===== config.mk =====
export PLATFORM = ihp-sg13g2
export DESIGN_NAME = tick_timer_ctrl
export DESIGN_NICKNAME = d
export VERILOG_FILES = /design/src/rtl/tick_ctrl_pkg.sv /design/src/rtl/tick_period_counter.sv /design/src/rtl/tick_timer_ctrl.sv
export SDC_FILE = /design/constraint.sdc
export NUM_CORES = 1
export LEC_CHECK = 0
export ABC_AREA = 0
export BUFFER_PORTS_ARGS = -buffer_cell sg13g2_buf_1
export CAP_MARGIN = 25
export CORE_ASPECT_RATIO = 0.9
export CORE_UTILIZATION = 54
export DETAILED_ROUTE_END_ITERATION = 10
export MAX_ROUTING_LAYER = Metal4
export PLACE_DENSITY = 0.78
export SYNTH_ARGS = -nofsm -noshare
export SYNTH_HDL_FRONTEND = slang
export SYNTH_SLANG_ARGS = --single-unit

===== constraint.sdc =====
create_clock -name clk -period 2.1 [get_ports clk]
set_input_delay 0.21 -clock clk [delete_from_list [all_inputs] [get_ports clk]]
set_output_delay 0.21 -clock clk [all_outputs]
set_load 0.05 [all_outputs]

===== src/rtl/tick_ctrl_pkg.sv =====
// ============================================================================
// Module  : tick_ctrl_pkg
// Brief   : Shared state encoding and default sizing for the tick timer.
// Revision: 1.0 - initial release
// ============================================================================
`default_nettype none

package tick_ctrl_pkg;

   localparam int TICK_CNT_W          = 27;
   localparam int TICK_DEFAULT_PERIOD = 50_000_000;

   typedef enum logic [1:0] {
      ST_IDLE  = 2'd0,
      ST_RUN   = 2'd1,
      ST_PAUSE = 2'd2,
      ST_DONE  = 2'd3
   } tick_state_e;

   function automatic logic state_is_busy(input tick_state_e s);
      return (s == ST_RUN) || (s == ST_PAUSE);
   endfunction

endpackage

`default_nettype wire


===== src/rtl/tick_period_counter.sv =====
// ============================================================================
// Module  : tick_period_counter
// Brief   : Cycle counter that wraps at period-1 and flags the terminal count.
// Revision: 1.0 - initial release
// ============================================================================
`default_nettype none

module tick_period_counter
   import tick_ctrl_pkg::*;
#(
   parameter int CNT_W = TICK_CNT_W
) (
   input  logic             clk,
   input  logic             rst,
   input  logic             clear,
   input  logic             enable,
   input  logic [CNT_W-1:0] period,
   output logic             tc
);

   logic [CNT_W-1:0] count_q;
   logic [CNT_W-1:0] count_d;

   // period is never zero here, so period-1 cannot underflow
   always_comb begin
      tc      = enable && (count_q == period - CNT_W'(1));
      count_d = count_q;
      if (clear) begin
         count_d = '0;
      end else if (tc) begin
         count_d = '0;
      end else if (enable) begin
         count_d = count_q + CNT_W'(1);
      end
   end

   always_ff @(posedge clk or posedge rst) begin
      if (rst) begin
         count_q <= '0;
      end else begin
         count_q <= count_d;
      end
   end

endmodule

`default_nettype wire


===== src/rtl/tick_timer_ctrl.sv =====
// ============================================================================
// Module  : tick_timer_ctrl
// Brief   : Run-time timebase controller: period/mode handshake, start/pause/
//           stop sequencing, tick pulse and toggling square wave.
//           Define TICK_CTRL_TICKCNT_EN to add the 8-bit tick_count output.
// Revision: 1.0 - initial release
// ============================================================================
`default_nettype none

module tick_timer_ctrl
   import tick_ctrl_pkg::*;
#(
   parameter int          CNT_W          = TICK_CNT_W,
   parameter int unsigned DEFAULT_PERIOD = TICK_DEFAULT_PERIOD
) (
   input  logic             clk,
   input  logic             resetSW,
   input  logic             cfg_valid,
   output logic             cfg_ready,
   input  logic [CNT_W-1:0] cfg_period,
   input  logic             cfg_oneshot,
   input  logic             start,
   input  logic             stop,
   input  logic             pause,
   output logic             tick,
   output logic             outsignal,
   output logic             busy,
   output logic             done
`ifdef TICK_CTRL_TICKCNT_EN
   ,
   output logic [7:0]       tick_count
`endif
);

   localparam logic [CNT_W-1:0] c_default_period =
      (DEFAULT_PERIOD == 0) ? CNT_W'(1) : CNT_W'(DEFAULT_PERIOD);

   tick_state_e      state_q,     state_d;
   logic [CNT_W-1:0] period_q,    period_d;
   logic             oneshot_q,   oneshot_d;
   logic             outsignal_q, outsignal_d;

   logic w_cfg_fire;
   logic w_go;
   logic w_stop;
   logic w_tc;

   tick_period_counter #(
      .CNT_W  (CNT_W)
   ) u_counter (
      .clk    (clk),
      .rst    (resetSW),
      .clear  (w_go | w_stop),
      .enable (state_q == ST_RUN),
      .period (period_q),
      .tc     (w_tc)
   );

   always_comb begin
      w_cfg_fire = cfg_valid && (state_q == ST_IDLE);
      w_go       = start && !stop && (state_q == ST_IDLE);
      // stop is meaningless in IDLE and must not clear a held outsignal there
      w_stop     = stop && (state_q != ST_IDLE);

      tick      = w_tc && !w_stop;
      done      = (state_q == ST_DONE) && !stop;
      busy      = state_is_busy(state_q);
      cfg_ready = (state_q == ST_IDLE);
      outsignal = outsignal_q;

      period_d  = period_q;
      oneshot_d = oneshot_q;
      if (w_cfg_fire) begin
         period_d  = (cfg_period == '0) ? CNT_W'(1) : cfg_period;
         oneshot_d = cfg_oneshot;
      end

      outsignal_d = outsignal_q;
      if (w_stop) begin
         outsignal_d = 1'b0;
      end else if (tick) begin
         outsignal_d = ~outsignal_q;
      end

      state_d = state_q;
      case (state_q)
         ST_IDLE: begin
            if (w_go) state_d = ST_RUN;
         end
         ST_RUN: begin
            if (w_stop)                state_d = ST_IDLE;
            else if (w_tc && oneshot_q) state_d = ST_DONE;
            else if (pause)            state_d = ST_PAUSE;
         end
         ST_PAUSE: begin
            if (w_stop)      state_d = ST_IDLE;
            else if (!pause) state_d = ST_RUN;
         end
         ST_DONE: begin
            state_d = ST_IDLE;
         end
         default: begin
            state_d = ST_IDLE;
         end
      endcase
   end

   always_ff @(posedge clk or posedge resetSW) begin
      if (resetSW) begin
         state_q     <= ST_IDLE;
         period_q    <= c_default_period;
         oneshot_q   <= 1'b0;
         outsignal_q <= 1'b0;
      end else begin
         state_q     <= state_d;
         period_q    <= period_d;
         oneshot_q   <= oneshot_d;
         outsignal_q <= outsignal_d;
      end
   end

`ifdef TICK_CTRL_TICKCNT_EN
   logic [7:0] tick_count_q;
   logic [7:0] tick_count_d;

   always_comb begin
      tick_count_d = tick_count_q;
      if (w_stop) begin
         tick_count_d = 8'd0;
      end else if (tick) begin
         tick_count_d = tick_count_q + 8'd1;
      end
      tick_count = tick_count_q;
   end

   always_ff @(posedge clk or posedge resetSW) begin
      if (resetSW) begin
         tick_count_q <= 8'd0;
      end else begin
         tick_count_q <= tick_count_d;
      end
   end
`endif

endmodule

`default_nettype wire

== Word level (Yosys, flattened, before mapping) ==
Cells that the tools add are included.
Cells by class
  add/subtract/negate cells: 2
  equality and inequality tests: 7
  mux-type cells: 13
  bitwise operators: 2
  reduce and logical (&&, ||, !) cells: 17
Operator list (count)
  27-bit two-way mux: 4
  27-bit by 1-bit adder with 27-bit output (second input constant): 1
  27-bit equality test: 1
  27-bit zero test: 1
  27-bit by 1-bit subtractor with 27-bit output (second input constant): 1
  2-bit two-way mux: 6
  1-bit logical AND: 8
  2-bit case mux with 4 select lines: 1
  2-bit equality test (second input constant): 2
  4-bit inequality test (second input constant): 1
  2-bit nonzero test: 2
  3-bit inequality test (second input constant): 1
  3-bit AND reduction: 1
  3-bit nonzero test: 1
  2-bit by 1-bit equality test with 1-bit output (second input constant): 1
  1-bit zero test: 2
  2-bit zero test: 1
  1-bit two-way mux: 2
  2-bit by 1-bit inequality test with 1-bit output (second input constant): 1
  1-bit logical OR: 1
  1-bit inverter: 1
  1-bit bitwise OR: 1
Storage, ports and cells
  bits in registers: 58
  input port bits: 34
  output and inout port bits: 5
  logic and storage cells: 46

== Longest topological paths before layout ==
Gate-level depths: netlist (run 1).
  depth after elaboration: 7
  mapped depth: 13
  depth with buffers taken out: 8

== Hierarchy ==
From an unflattened synthesis (run 1), not the netlist that was laid out.
Unflattened totals
  cells, all modules: 409
  area total of the unflattened synthesis: 6821.9 µm²
By module, submodules not included
  tick_period_counter: times used 1, cells each 287, area each 4370.7 µm², seq. area each 1322.7 µm²
  tick_timer_ctrl: times used 1, cells each 122, area each 2451.2 µm², seq. area each 1518.7 µm²

== Worst setup path before layout (run 1) ==
No wires, ideal clock.
  path kind: register to output
  start: register period_q[1]
  end: output port tick
  arrival: 2.013 ns
  required time: 1.890 ns
  slack: -0.123 ns
  stages on the path, launching flop included: 10
  path buffers: 2
  cells stage by stage: dfrbpq_1 -> buf_16 -> nor4_2 -> nand4_1 -> nor2_2 -> mux4_1 -> nor4_1 -> nand4_1 -> buf_4 -> nor3_1
On the way
  word-level cells in the longest chain between the ends: 4
RTL lines
  start: declaration: line tick_timer_ctrl.sv:39  | logic [CNT_W-1:0] period_q, period_d;
  start signal: assignment: line tick_timer_ctrl.sv:111  | period_q <= c_default_period;
  start signal: assignment: line tick_timer_ctrl.sv:116  | period_q <= period_d;
  27-bit by 1-bit subtractor with 27-bit output: line tick_period_counter.sv:26  | tc = enable && (count_q == period - CNT_W'(1));
  27-bit equality test: line tick_period_counter.sv:26
  1-bit logical AND: line tick_period_counter.sv:26
  1-bit logical AND: line tick_timer_ctrl.sv:65  | tick = w_tc && !w_stop;
  end: declaration: line tick_timer_ctrl.sv:25  | output logic tick,
No other way between the ends.

== Worst setup path in the final report (run 1) ==
  start: register period_q[9]
  end: output port tick
Same word-level chain as after synthesis.

==> results of run 1 <==
## cells by family (layout without fill, tap and decap cells)
family	after synthesis	in the layout
AND/OR/NAND/NOR	193	193
flip-flops	58	58
buffers and inverters	48	145
XOR/XNOR	46	46
multiplexers	23	23
AO/OA/AOI/OAI	48	48
## power breakdown
group	internal, mW	switching (mW)	total (mW)
combinational	0.208	0.252	0.459
sequential	1.64	0.0849	1.72
clock	0.582	0.330	0.912
## layout make-up
class	count	area [µm²]	share of cell area, %
Inverter	17	92.5	1.18
Clock buffer	17	392	5.02
Timing Repair Buffer	105	878	11.2
Clock inverter	6	32.7	0.418
Sequential cell	58	2850	36.5
Multi-Input combinational cell	310	3570	45.7
## placed cells by master, fill, tap and decap left out, types with 7 or more instances in the layout
cell type	count
sg13g2_and4_1	7
sg13g2_mux2_1	21
sg13g2_nor4_1	8
sg13g2_nand2_1	32
sg13g2_nand2b_1	13
sg13g2_buf_8	20
sg13g2_o21ai_1	28
sg13g2_nor2b_1	8
sg13g2_nand4_1	15
sg13g2_dfrbpq_1	53
sg13g2_inv_1	23
sg13g2_nand3_1	16
sg13g2_nor2_1	19
sg13g2_nor3_1	13
sg13g2_buf_2	13
sg13g2_nor2_2	21
sg13g2_and2_1	7
sg13g2_xor2_1	25
sg13g2_xnor2_1	21
sg13g2_buf_1	85
## state kept, by name (all words and copies together) (netlist names)
signal,flops
state_q,2
u_counter.count_q,27
oneshot_q,1
period_q,27
outsignal,1
## per-stage QoR
stage	util, %	TNS, ns	cell area (µm²)
global placement	56.0	-2.10	7050
global route	62.0	-0.391	7810
detailed placement	56.0	-3.11	7050
floorplan	-	0	6950
CTS	60.4	-0.0555	7610
finish	62.0	-0.119	7810
## routing by layer
layer	routed length, µm	GRT usage [%]	vias to the layer above	share of wire, %
Metal2	6500	20.3	1459	50
Metal3	5530	12.7	129	43
Metal1	-	-	1677	-
Metal4	878	0.940	0	6.8
Metal5	0	-	-	0
## how the worst min path moves through the flow
| stage | startpoint | endpoint | slack, ns |
|---|---|---|---|
| 2_1_floorplan | stop | state_q[0] | 0.26 |
| 3_3_place_gp | period_q[25] | period_q[25] | 0.30 |
| 3_5_place_dp | outsignal | outsignal | 0.31 |
| 4_1_cts | cfg_period[19] | period_q[19] | 0.02 |
| 5_1_grt | cfg_period[23] | period_q[23] | 0.001 |
| 6_report | cfg_period[23] | period_q[23] | 0.03 |
## repair_timing
item | 4_1_cts | 5_1_grt
pin swaps | 12 | 16
setup endpoints to repair | 26 | 13
resized for setup | 8 | 14
setup buffers | 14 | 14
hold buffers | 0 | 3
hold endpoints to repair | 0 | 3
==> results by group, run 1 <==
Drt
  • Total via count in the routed design: about 3,300
  • Post-detailed-route count of antenna-violating nets: 0
  • Detailed-router iteration count before antenna repair: 4
  • Detail-routed via count per cell: ~6.4
  • Number of remaining DRC errors: 0
  • Count of routing violations after the opening detailed-route iteration: 260
  • Drt wl/cell: approximately 25 µm
  • Overall routed net length: between 10,000 and 15,000 µm

STA
  • Min cycle time layout: about 2.2 ns
  • Max-fanout violation count: 1
  • Post-route fraction of the period consumed by the critical path: 106%
  • Unrepaired setup endpoints after global routing: yes
  • Clock Skew: ~0.0077 ns
  • Pins over their slew limit: 0
  • Fmax: ~450 MHz
  • Worst slack on hold paths: between 0.02 and 0.03 ns
  • Hold Fails Final Rpt: 0
  • Final number of setup-violating endpoints: 1
  • Post-layout worst setup margin: -0.119 ns
  • Headroom to the max-slew limit: around 87%
  • Slew at the pin closest to its max-slew limit: 0.324 ns

Status
  • Violated checks: fanout limit, setup timing
  • Result of the run: finished with violations

Min path
  • Number of cells on the worst hold path: 2
  • Worst hold-check path type: primary input to register

Worst setup path
  • Required time reported for the critical path endpoint: between 1.5 and 2 ns
  • Reg2Reg Setup Slack: approximately 0.06 ns
  • Worst reg-to-reg path cell count: 13
  • Number of logic stages on the critical path including buffering: 11
  • Maximum single-stage delay on the critical path: 0.21 ns
  • Start point of the critical path: period_q[9]
  • Beginning of the worst register-to-register path: period_q[9]
  • Data arrival time of the worst path: about 2.0 ns
  • Capture point of the worst reg-to-reg path: u_counter.count_q[17]
  • Setup Crit Path Kind: register to primary output
  • Endpoint kind of the worst setup timing path: primary output
  • Gate family responsible for the most delay along the worst path: simple AND/OR/NAND/NOR gates
  • Worst path buffer plus inverter count: 4
  • Element type at the critical path start: register
  • CP max stage cell: sg13g2_mux2_1
  • End point of the critical path: tick
  • Critical path fanouts, max: 4
  • CP Cell Sequence: buf_1 -> nor4_1 -> nand4_1 -> nor4_2 -> mux2_1 -> a22oi_1 -> buf_1 -> nand2_2 -> buf_8 -> nor3_2 -> buf_8

Clocking
  • Number of clock buffers inserted by TritonCTS: 17
  • Clock sink total: just under 60
  • Clock network latency to the later pin of the worst-skew pair: around 0.34 ns
  • CTS clock-pin slew for the worst setup and hold paths: 0.03 ns
  • Longest Clk Path Bufs: 2
  • CTS root buffer: sg13g2_buf_4
  • Clock tree from TritonCTS: built
  • H-tree levels: 4

Synth
  • Multiplexer share of the synthesized area: ~6.3%
  • Top cell type's share of synthesized area: approximately two fifths
  • Post-synthesis xor/xnor area fraction: 9.62%
  • Sequential share of the synthesized area: approximately 41%
  • Number of synthesis warnings: 1
  • Simple-Gate Fraction of Synth Area: 27.6%
  • Compound-cell area share of the yosys netlist: around 7.0%
  • Top cells by area, synth: sg13g2_dfrbpq_1 41%, sg13g2_mux2_1 5.5%, sg13g2_xor2_1 5.2%, sg13g2_xnor2_1 4.4%, sg13g2_o21ai_1 3.7%
  • Cell types with the highest counts after synthesis: 58 x sg13g2_dfrbpq_1, 32 x sg13g2_nand2_1, 28 x sg13g2_o21ai_1
  • Number of register bits inferred by synthesis: 58
  • Cell area after technology mapping: 6940 µm²
  • Syn_nets: between 400 and 500
  • Number of standard cells after synthesis: between 400 and 500
  • Largest family of logic cells by synthesized area: simple AND/OR/NAND/NOR gates
  • Commonest register cell after synthesis: sg13g2_dfrbpq_1
  • Library cell with the highest instance count after synthesis: sg13g2_dfrbpq_1
  • Syn_area_per_cell: between 15 and 20 µm²
  • Cell accounting for the most synthesized area: sg13g2_dfrbpq_1
  • Number of distinct library cells after synthesis: 39

Floorplan
  • IO Count: 39
  • Width of the die: 155 µm
  • Overall die area: around 22,000 µm²
  • Die height: 143 µm
  • Site Rows: 28
  • Initial Utilization: 55.1%
  • Placeable core area: 12,600 µm²
  • Number of tap cells inserted: 0

Power and ir drop
  • Peak ir drop on the vdd network: between 0.004 and 0.005 V
  • Leak: ~340 nW
  • Sum of internal, switching and leakage power: approximately 3.1 mW
  • Total power divided by cell area: between 300 and 400 nW/µm²

Finish
  • Net count reported at finish: roughly 540
  • Non-filler cells, final: between 500 and 600
  • Fillers: approximately 650
  • Layout-stage area growth over the synthesis result: 12.5%
  • Share of layout cells above drive strength 1: between 10% and 20%
  • Antenna Cells: 0

Global route
  • Total track usage: between 10% and 20%
  • Vias in the first global route: around 3,300
  • Largest net degree at the start of global routing: 17
  • Number of antenna violations at the first check in global routing: 0
  • Wire length of the first global-routing pass: approximately 20,000 µm
  • Total congestion overflow: 0

Flow run
  • Maximum capacitance violations: 0

Place
  • Final weighted congestion in routability-driven placement: 0.709
  • Number of input and output port buffers inserted: 38
  • Half-perimeter wire length of the detailed placement result: just under 10,000 µm
  • Cells after DPL: between 400 and 500
  • Post-Place Setup Slack: -0.137 ns
Note: power is estimated with default switching activity, not from simulation.
==> run 2, diff against run 1 <==
Settings changed: ABC_AREA 0 to 1, PLACE_DENSITY 0.78 to 0.79.
==> run 2 against run 1 <==
Against the previous run: the flow still finishes with violations (fanout limit, setup timing); first-iteration DRC count grew 40%; cell count increased by 25%; sequential share of layout area is 2.2 points lower.
==> results by group, run 2 <==
Drt
  • Length of routed Metal4 wiring: 934 µm (+6.4%)
  • Count of routing violations after the opening detailed-route iteration: 364 (+40%)
  • Detail-routed via count per cell: 5.72 (-10%)
  • Post-detailed-route count of antenna-violating nets: 0 (unchanged)
  • Overall routed net length: 13,600 µm (+5.6%)
  • Drt wl/cell: 21.3 µm (-15%)
  • Sum of Metal3 wire segment lengths after detailed routing: 5010 µm (-9.5%)
  • Total via count in the routed design: 3,655 (+12%)
  • Detailed-router iteration count before antenna repair: 5 (+1)
  • Wire length on Metal2: 7680 µm (+18%)
  • Number of remaining DRC errors: 0 (unchanged)

Place
  • Half-perimeter wire length of the detailed placement result: 9420 µm (-3.1%)
  • Final weighted congestion in routability-driven placement: 0.615 (-13%)
  • Number of input and output port buffers inserted: 38 (unchanged)
  • Post-Place Setup Slack: -0.451 ns (-0.313 ns)
  • Cell area reported after detailed placement: 7340 µm² (+4.0%)

Finish
  • Leading cell type in the layout, fill and taps excluded: sg13g2_buf_1
  • Area occupied by multi-input gates: 3160 µm² (-12%)
  • Highest-count cells in the layout ignoring fill and taps: 160 x sg13g2_buf_1, 98 x sg13g2_nand2_1, 63 x sg13g2_inv_1, 56 x sg13g2_dfrbpq_1, 49 x sg13g2_nor2_1
  • Layout-stage area growth over the synthesis result: 31.0%
  • Final Cell Area: 8300 µm² (+6.2%)
  • Antenna Cells: 0 (unchanged)
  • Share of layout cells above drive strength 1: 14.9% (-0.53 points)
  • Biggest regs: period_q (27), u_counter.count_q (27), state_q (2)
  • Net count reported at finish: 660 (+22%)
  • Fillers: 487 (-25%)
  • Combined flip-flop and latch cell area: 2840 µm² (-0.19%)

Global route
  • Vias in the first global route: 3,631 (+10%)
  • Total track usage: 12.8% (+1.3 points)
  • Total congestion overflow: 0 (unchanged)
  • Wire length of the first global-routing pass: 21,800 µm (+8.5%)
  • Largest net degree at the start of global routing: 17 (unchanged)
  • Number of antenna violations at the first check in global routing: 0 (unchanged)

Flow run
  • Maximum capacitance violations: 0 (unchanged)

Worst setup path
  • Endpoint kind of the worst setup timing path: primary output
  • CP Cell Sequence: nor2_2 -> nand4_1 -> nor3_2 -> nand4_1 -> buf_2 -> nor3_2 -> nand4_1 -> nor3_2 -> buf_1 -> nand4_1 -> buf_2 -> nor3_2 -> nand4_1 -> buf_2 -> nor3_2 -> nor2_2 -> nor3_2 -> nand2_2 -> nor2_2 -> buf_8
  • Setup Crit Path Kind: register to primary output
  • Data arrival time of the worst path: 2.78 ns (+0.77 ns)
  • Start point of the critical path: period_q[0]
  • Capture point of the worst reg-to-reg path: u_counter.count_q[21]
  • Maximum single-stage delay on the critical path: 0.19 ns (-0.02 ns)
  • Cell type with the highest occurrence count on the critical path: sg13g2_nor3_2
  • Reg2Reg Setup Slack: -0.82 ns (-0.88 ns)
  • CP max stage cell: sg13g2_dfrbpq_2
  • Required time reported for the critical path endpoint: 1.89 ns (about the same)
  • Critical path fanouts, max: 4 (unchanged)
  • Worst reg-to-reg path cell count: 26 (+13)
  • Beginning of the worst register-to-register path: period_q[0]
  • Element type at the critical path start: register
  • End point of the critical path: tick

Floorplan
  • Width of the die: 149 µm (-3.5%)
  • Site Rows: 26 (-7.1%)
  • Number of tap cells inserted: 0 (unchanged)
  • Die height: 138 µm (-3.4%)
  • Placeable core area: 11,200 µm² (-11%)
  • Initial Utilization: 56.6% (+1.5 points)
  • IO Count: 39 (unchanged)
  • Overall die area: 20,500 µm² (-6.8%)

Synth
  • Number of synthesis warnings: 1 (unchanged)
  • Top cells by area, synth: sg13g2_dfrbpq_1 45%, sg13g2_nand2_1 12%, sg13g2_nor2_1 6.4%, sg13g2_nor3_2 5.4%, sg13g2_inv_1 4.9%
  • Commonest register cell after synthesis: sg13g2_dfrbpq_1
  • Sequential share of the synthesized area: 44.9% (+4.0 points)
  • Syn_area_per_cell: 14.2 µm² (-15%)
  • Cell area after technology mapping: 6330 µm² (-8.8%)
  • Number of register bits inferred by synthesis: 58 (unchanged)
  • Number of standard cells after synthesis: 447 (+7.5%)
  • Cell accounting for the most synthesized area: sg13g2_dfrbpq_1
  • Library cell with the highest instance count after synthesis: sg13g2_nand2_1
  • Syn_nets: 481 (+6.9%)
  • Number of distinct library cells after synthesis: 27 (-31%)
  • Cell types with the highest counts after synthesis: 107 x sg13g2_nand2_1, 58 x sg13g2_dfrbpq_1, 57 x sg13g2_inv_1
  • Top cell type's share of synthesized area: 44.9% (+4.0 points)

Status
  • Result of the run: finished with violations
  • Violated checks: fanout limit, setup timing

Clocking
  • Clock network latency to the later pin of the worst-skew pair: 0.34 ns (about the same)
  • CTS clock-pin slew for the worst setup and hold paths: 0.03 ns (about the same)
  • CTS Hold Buffers Added: 0 (unchanged)
  • Longest Clk Path Bufs: 2 (unchanged)
  • Clock tree from TritonCTS: built
  • CTS root buffer: sg13g2_buf_4
  • Clock sink total: 58 (unchanged)
  • H-tree levels: 4 (unchanged)
  • Number of clock buffers inserted by TritonCTS: 17 (unchanged)

STA
  • Hold Fails Final Rpt: 0 (unchanged)
  • Unrepaired setup endpoints after global routing: yes
  • Clock Skew: 0.00972 ns (+0.00203 ns)
  • Min cycle time layout: 2.99 ns (+0.775 ns)
  • Slew at the pin closest to its max-slew limit: 0.320 ns (-0.00404 ns)
  • Post-route fraction of the period consumed by the critical path: 143% (+37 points)
  • Fmax: 334 MHz (-26%)
  • Headroom to the max-slew limit: 87.2% (+0.16 points)
  • Max-fanout violation count: 1 (unchanged)
  • Post-layout worst setup margin: -0.894 ns (-0.775 ns)
  • Pins over their slew limit: 0 (unchanged)
  • Final number of setup-violating endpoints: 31 (+30)
  • Accumulated negative setup slack: -24.25 ns (-24.13 ns)

Power and ir drop
  • Total power divided by cell area: 544 nW/µm² (+37%)
  • Leak: 240 nW (-30%)
  • Peak ir drop on the vdd network: 0.00983 V (+100%)

Min path
  • Worst hold-check path type: primary input to register
  • Number of cells on the worst hold path: 2 (unchanged)
run 2: routing by layer:
metal	GRT usage (%)	up-vias	share of wire (%)
Metal1	-	1856	-
Metal2	25.0	1657	56
Metal3	12.8	142	37
Metal4	0.522	0	6.9
Metal5	-	-	0
run 2: timing repair:
action / in CTS / in global routing
pin swaps: 25 / 18
gates resized for setup: 16 / 14
endpoints found under the setup margin: 31 / 31
setup buffers: 39 / 9
run 2: how the worst min path moves through the flow:
stage / from / end
after CTS: cfg_period[12] / period_q[12]
after global placement: outsignal / outsignal
after global routing: cfg_period[22] / period_q[22]
final: cfg_period[12] / period_q[12]
after detailed placement: outsignal / outsignal
after floorplan: period_q[21] / period_q[21]
run 2: worst max-delay path: cells and delay by family, from the launching register on:
kind,cells,cell delay (ns)
and+or+nand+nor,15,1.69
buffers and inverters,5,0.57
DFF,1,0.19
run 2: area by class of cell:
type	count	share of cell area, %
clock buffers	26	5.51
flip-flops and latches	58	34.3
multi-input cells	322	38.0
clock inverters	6	0.394
repair buffers	169	17.9
inverters	58	3.83
run 2: kinds of logic after synthesis:
| family | share of synthesized area (%) |
|---|---|
| and+or+nand+nor | 35.8 |
| buffers and inverters | 7.51 |
| DFF | 44.9 |
| AOI/OAI and AO/OA | 4.67 |
| xor gates and xnor gates | 5.96 |
| muxes | 1.15 |
run 2: per-stage QoR:
| stage | std cells | total power [mW] | hold slack (ns) | util, % |
|---|---|---|---|---|
| finish | 639 | 4.52 | 0.0252 | 74.2 |
| global route | 639 | 4.75 | 0.0160 | 74.2 |
| CTS | 634 | 4.43 | 0.0124 | 73.4 |
| detailed placement | 571 | 3.33 | 0.277 | 65.6 |
| global placement | 571 | 3.26 | 0.273 | 65.6 |
| floorplan | 447 | 2.92 | 0.278 | - |
run 2: where the power goes:
| group | switching (mW) | internal (mW) |
|---|---|---|
| Clock | 0.359 | 0.630 |
| Combinational | 0.782 | 0.652 |
| Sequential | 0.163 | 1.93 |
==> run 3, diff against run 2 <==
Settings changed: CORE_MARGIN from default to 18.
Clock period 2.1 ns to 2.4 ns, I/O delays scaled along.
==> run 3 against run 2 <==
Against the previous run: the run still ends with fanout limit, setup timing unresolved; critical path depth decreased by 2; non-clock buffer count down 47; largest power group unchanged; worst hold slack better by 0.034 ns; highest routed layer unchanged; power shrank 17%.
==> results by group, run 3 (synthesis gave the netlist of run 2 again) <==
Min path
  • Worst hold-check path type: primary input to register

Finish
  • Non-filler cells, final: 583 (-8.8%)
  • Highest-count cells in the layout ignoring fill and taps: 106 x sg13g2_buf_1, 86 x sg13g2_nand2_1, 62 x sg13g2_inv_1, 56 x sg13g2_dfrbpq_1, 47 x sg13g2_nor2_1
  • Biggest regs: period_q (27), u_counter.count_q (27), state_q (2)
  • Fraction of the core area covered by cells at the end of the flow: 70.4% (-3.8 points)
  • Antenna Cells: 0 (unchanged)
  • Leading cell type in the layout, fill and taps excluded: sg13g2_buf_1
  • Layout-stage area growth over the synthesis result: 24.4%
  • Share of layout cells above drive strength 1: 18.4% (+3.5 points)
  • Net count reported at finish: 613 (-7.1%)

Drt
  • Detail-routed via count per cell: 5.44 (-4.8%)
  • Drt wl/cell: 20.0 µm (-6.1%)
  • Overall routed net length: 11,700 µm (-14%)
  • Detailed-router iteration count before antenna repair: 4 (-1)
  • Post-detailed-route count of antenna-violating nets: 0 (unchanged)
  • Total via count in the routed design: 3,174 (-13%)
  • Number of remaining DRC errors: 0 (unchanged)
  • Count of routing violations after the opening detailed-route iteration: 182 (-50%)

Worst setup path
  • Data arrival time of the worst path: 2.70 ns (-0.08 ns)
  • Critical path fanouts, max: 3 (-1)
  • Cell type with the highest occurrence count on the critical path: sg13g2_nor3_2
  • Element type at the critical path start: register
  • Reg2Reg Setup Slack: -0.32 ns (+0.50 ns)
  • CP Cell Sequence: nor2_2 -> nand4_1 -> nor3_2 -> nand4_1 -> nor3_2 -> nand4_1 -> nor3_2 -> nand4_1 -> buf_2 -> nor3_2 -> buf_1 -> nand2_2 -> xnor2_1 -> xnor2_1 -> nor3_2 -> nand2_2 -> nor2_2 -> buf_8
  • Endpoint kind of the worst setup timing path: primary output
  • Maximum single-stage delay on the critical path: 0.18 ns (about the same)
  • CP max stage cell: sg13g2_dfrbpq_2
  • Setup Crit Path Kind: register to primary output
  • Required time reported for the critical path endpoint: 2.16 ns (+0.27 ns)

Clocking
  • CTS clock-pin slew for the worst setup and hold paths: 0.03 ns (about the same)
  • Longest Clk Path Bufs: 2 (unchanged)
  • Clock sink total: 58 (unchanged)
  • Clock tree from TritonCTS: built
  • Clock network latency to the later pin of the worst-skew pair: 0.33 ns (about the same)
  • CTS Hold Buffers Added: 0 (unchanged)
  • Number of clock buffers inserted by TritonCTS: 17 (unchanged)
  • H-tree levels: 4 (unchanged)
  • CTS root buffer: sg13g2_buf_4

STA
  • Post-layout worst setup margin: -0.536 ns (+0.358 ns)
  • Worst slack on hold paths: 0.0597 ns (+0.0344 ns)
  • Post-route fraction of the period consumed by the critical path: 122%
  • Accumulated negative setup slack: -9.38 ns (+14.87 ns)
  • Slew at the pin closest to its max-slew limit: 0.237 ns (-0.0835 ns)
  • Min cycle time layout: 2.94 ns
  • Headroom to the max-slew limit: 90.6% (+3.3 points)
  • Pins over their slew limit: 0 (unchanged)
  • Fmax: between 300 and 400 MHz
  • Clock Skew: 0.00510 ns (-0.00462 ns)
  • Max-fanout violation count: 1 (unchanged)
  • Final number of setup-violating endpoints: 31 (unchanged)
  • Unrepaired setup endpoints after global routing: yes
  • Hold Fails Final Rpt: 0 (unchanged)

Floorplan
  • Placeable core area: 11,200 µm² (unchanged)
  • Site Rows: 26 (unchanged)
  • Initial Utilization: 56.6% (unchanged)
  • Die height: 139 µm (+0.73%)
  • Number of tap cells inserted: 0 (unchanged)
  • Overall die area: 20,800 µm² (+1.4%)
  • IO Count: 39 (unchanged)
  • Width of the die: 150 µm (+0.67%)

Status
  • Violated checks: fanout limit, setup timing
  • Result of the run: finished with violations

Global route
  • Number of antenna violations at the first check in global routing: 0 (unchanged)
  • Total congestion overflow: 0 (unchanged)
  • Largest net degree at the start of global routing: 17 (unchanged)
  • GR peak layer: Metal2
  • Fraction of Metal4 tracks used by global routing: 0.0647% (-0.46 points)
  • Wire length of the first global-routing pass: 18,600 µm (-15%)
  • Grt Metal2 use: 21.3% (-3.7 points)
  • Total track usage: 10.9% (-1.8 points)
  • Vias in the first global route: 3,143 (-13%)
  • GR Layer Usage Metal3: 11.3% (-1.4 points)

Place
  • Cells after DPL: 539 (-5.6%)
  • Final weighted congestion in routability-driven placement: 0.607 (-1.2%)
  • Half-perimeter wire length of the detailed placement result: 8870 µm (-5.9%)
  • Number of input and output port buffers inserted: 38 (unchanged)
  • Post-Place Setup Slack: -0.160 ns (+0.291 ns)

Power and ir drop
  • Total power divided by cell area: 475 nW/µm² (-13%)
  • Peak ir drop on the vdd network: 0.00387 V (-61%)
  • Leak: 259 nW (+8.2%)

Flow run
  • Maximum capacitance violations: 0 (unchanged)
[run 3: worst max-delay path, delay by kind of cell, from the launching register on]
kind          cells  cell delay (ns)
xor+xnor          2             0.22
buf+inv           3             0.32
flops             1             0.18
simple gates     13             1.64
[run 3: report_power, final]
group	total, mW	internal, mW	switching (mW)
registers	1.84	1.69	0.150
logic	1.11	0.496	0.614
clock network	0.791	0.509	0.282
total	3.74	2.69	1.04
[run 3: metal layers]
| layer | vias up | routed length [µm] | part of all wire, % |
|---|---|---|---|
| Metal1 | 1744 | - | - |
| Metal2 | 1358 | 6820 | 58 |
| Metal3 | 72 | 4430 | 38 |
| Metal4 | 0 | 419 | 3.6 |
| Metal5 | - | 0 | 0 |
[run 3: path summary, 6_finish.rpt]
kind,to,start,cells after the start
setup / recovery,tick,period_q[1],18
hold / removal,period_q[19],cfg_period[19],2
setup reg to reg,u_counter.count_q[9],period_q[1],23
hold reg to reg,period_q[19],period_q[19],2
max in group asynchronous,u_counter.count_q[12],resetSW,4
min in group asynchronous,period_q[24],resetSW,2
[run 3: through the flow]
| step | instance area (µm²) | power [mW] |
|---|---|---|
| after floorplan | 6340 | 2.55 |
| after global placement | 6990 | 2.75 |
| after detailed placement | 6990 | 2.80 |
| after CTS | 7710 | 3.69 |
| after global routing | 7870 | 3.95 |
| final | 7870 | 3.74 |
[run 3: layout make-up]
| type | count | area (µm²) |
|---|---|---|
| timing repair buffer | 122 | 1090 |
| fill | 508 | 3310 |
| clock inverter | 6 | 32.7 |
| multi-input combinational | 322 | 3190 |
| clock buffer | 17 | 392 |
| sequential | 58 | 2840 |
| inverter | 58 | 319 |
[run 3: repair_timing]
item                                    CTS  global route
pin swaps                                 7            23
endpoints found under the setup margin   30            31
endpoints found under the hold margin     0             0
gates resized for setup                  19            33
setup buffers                            19             8
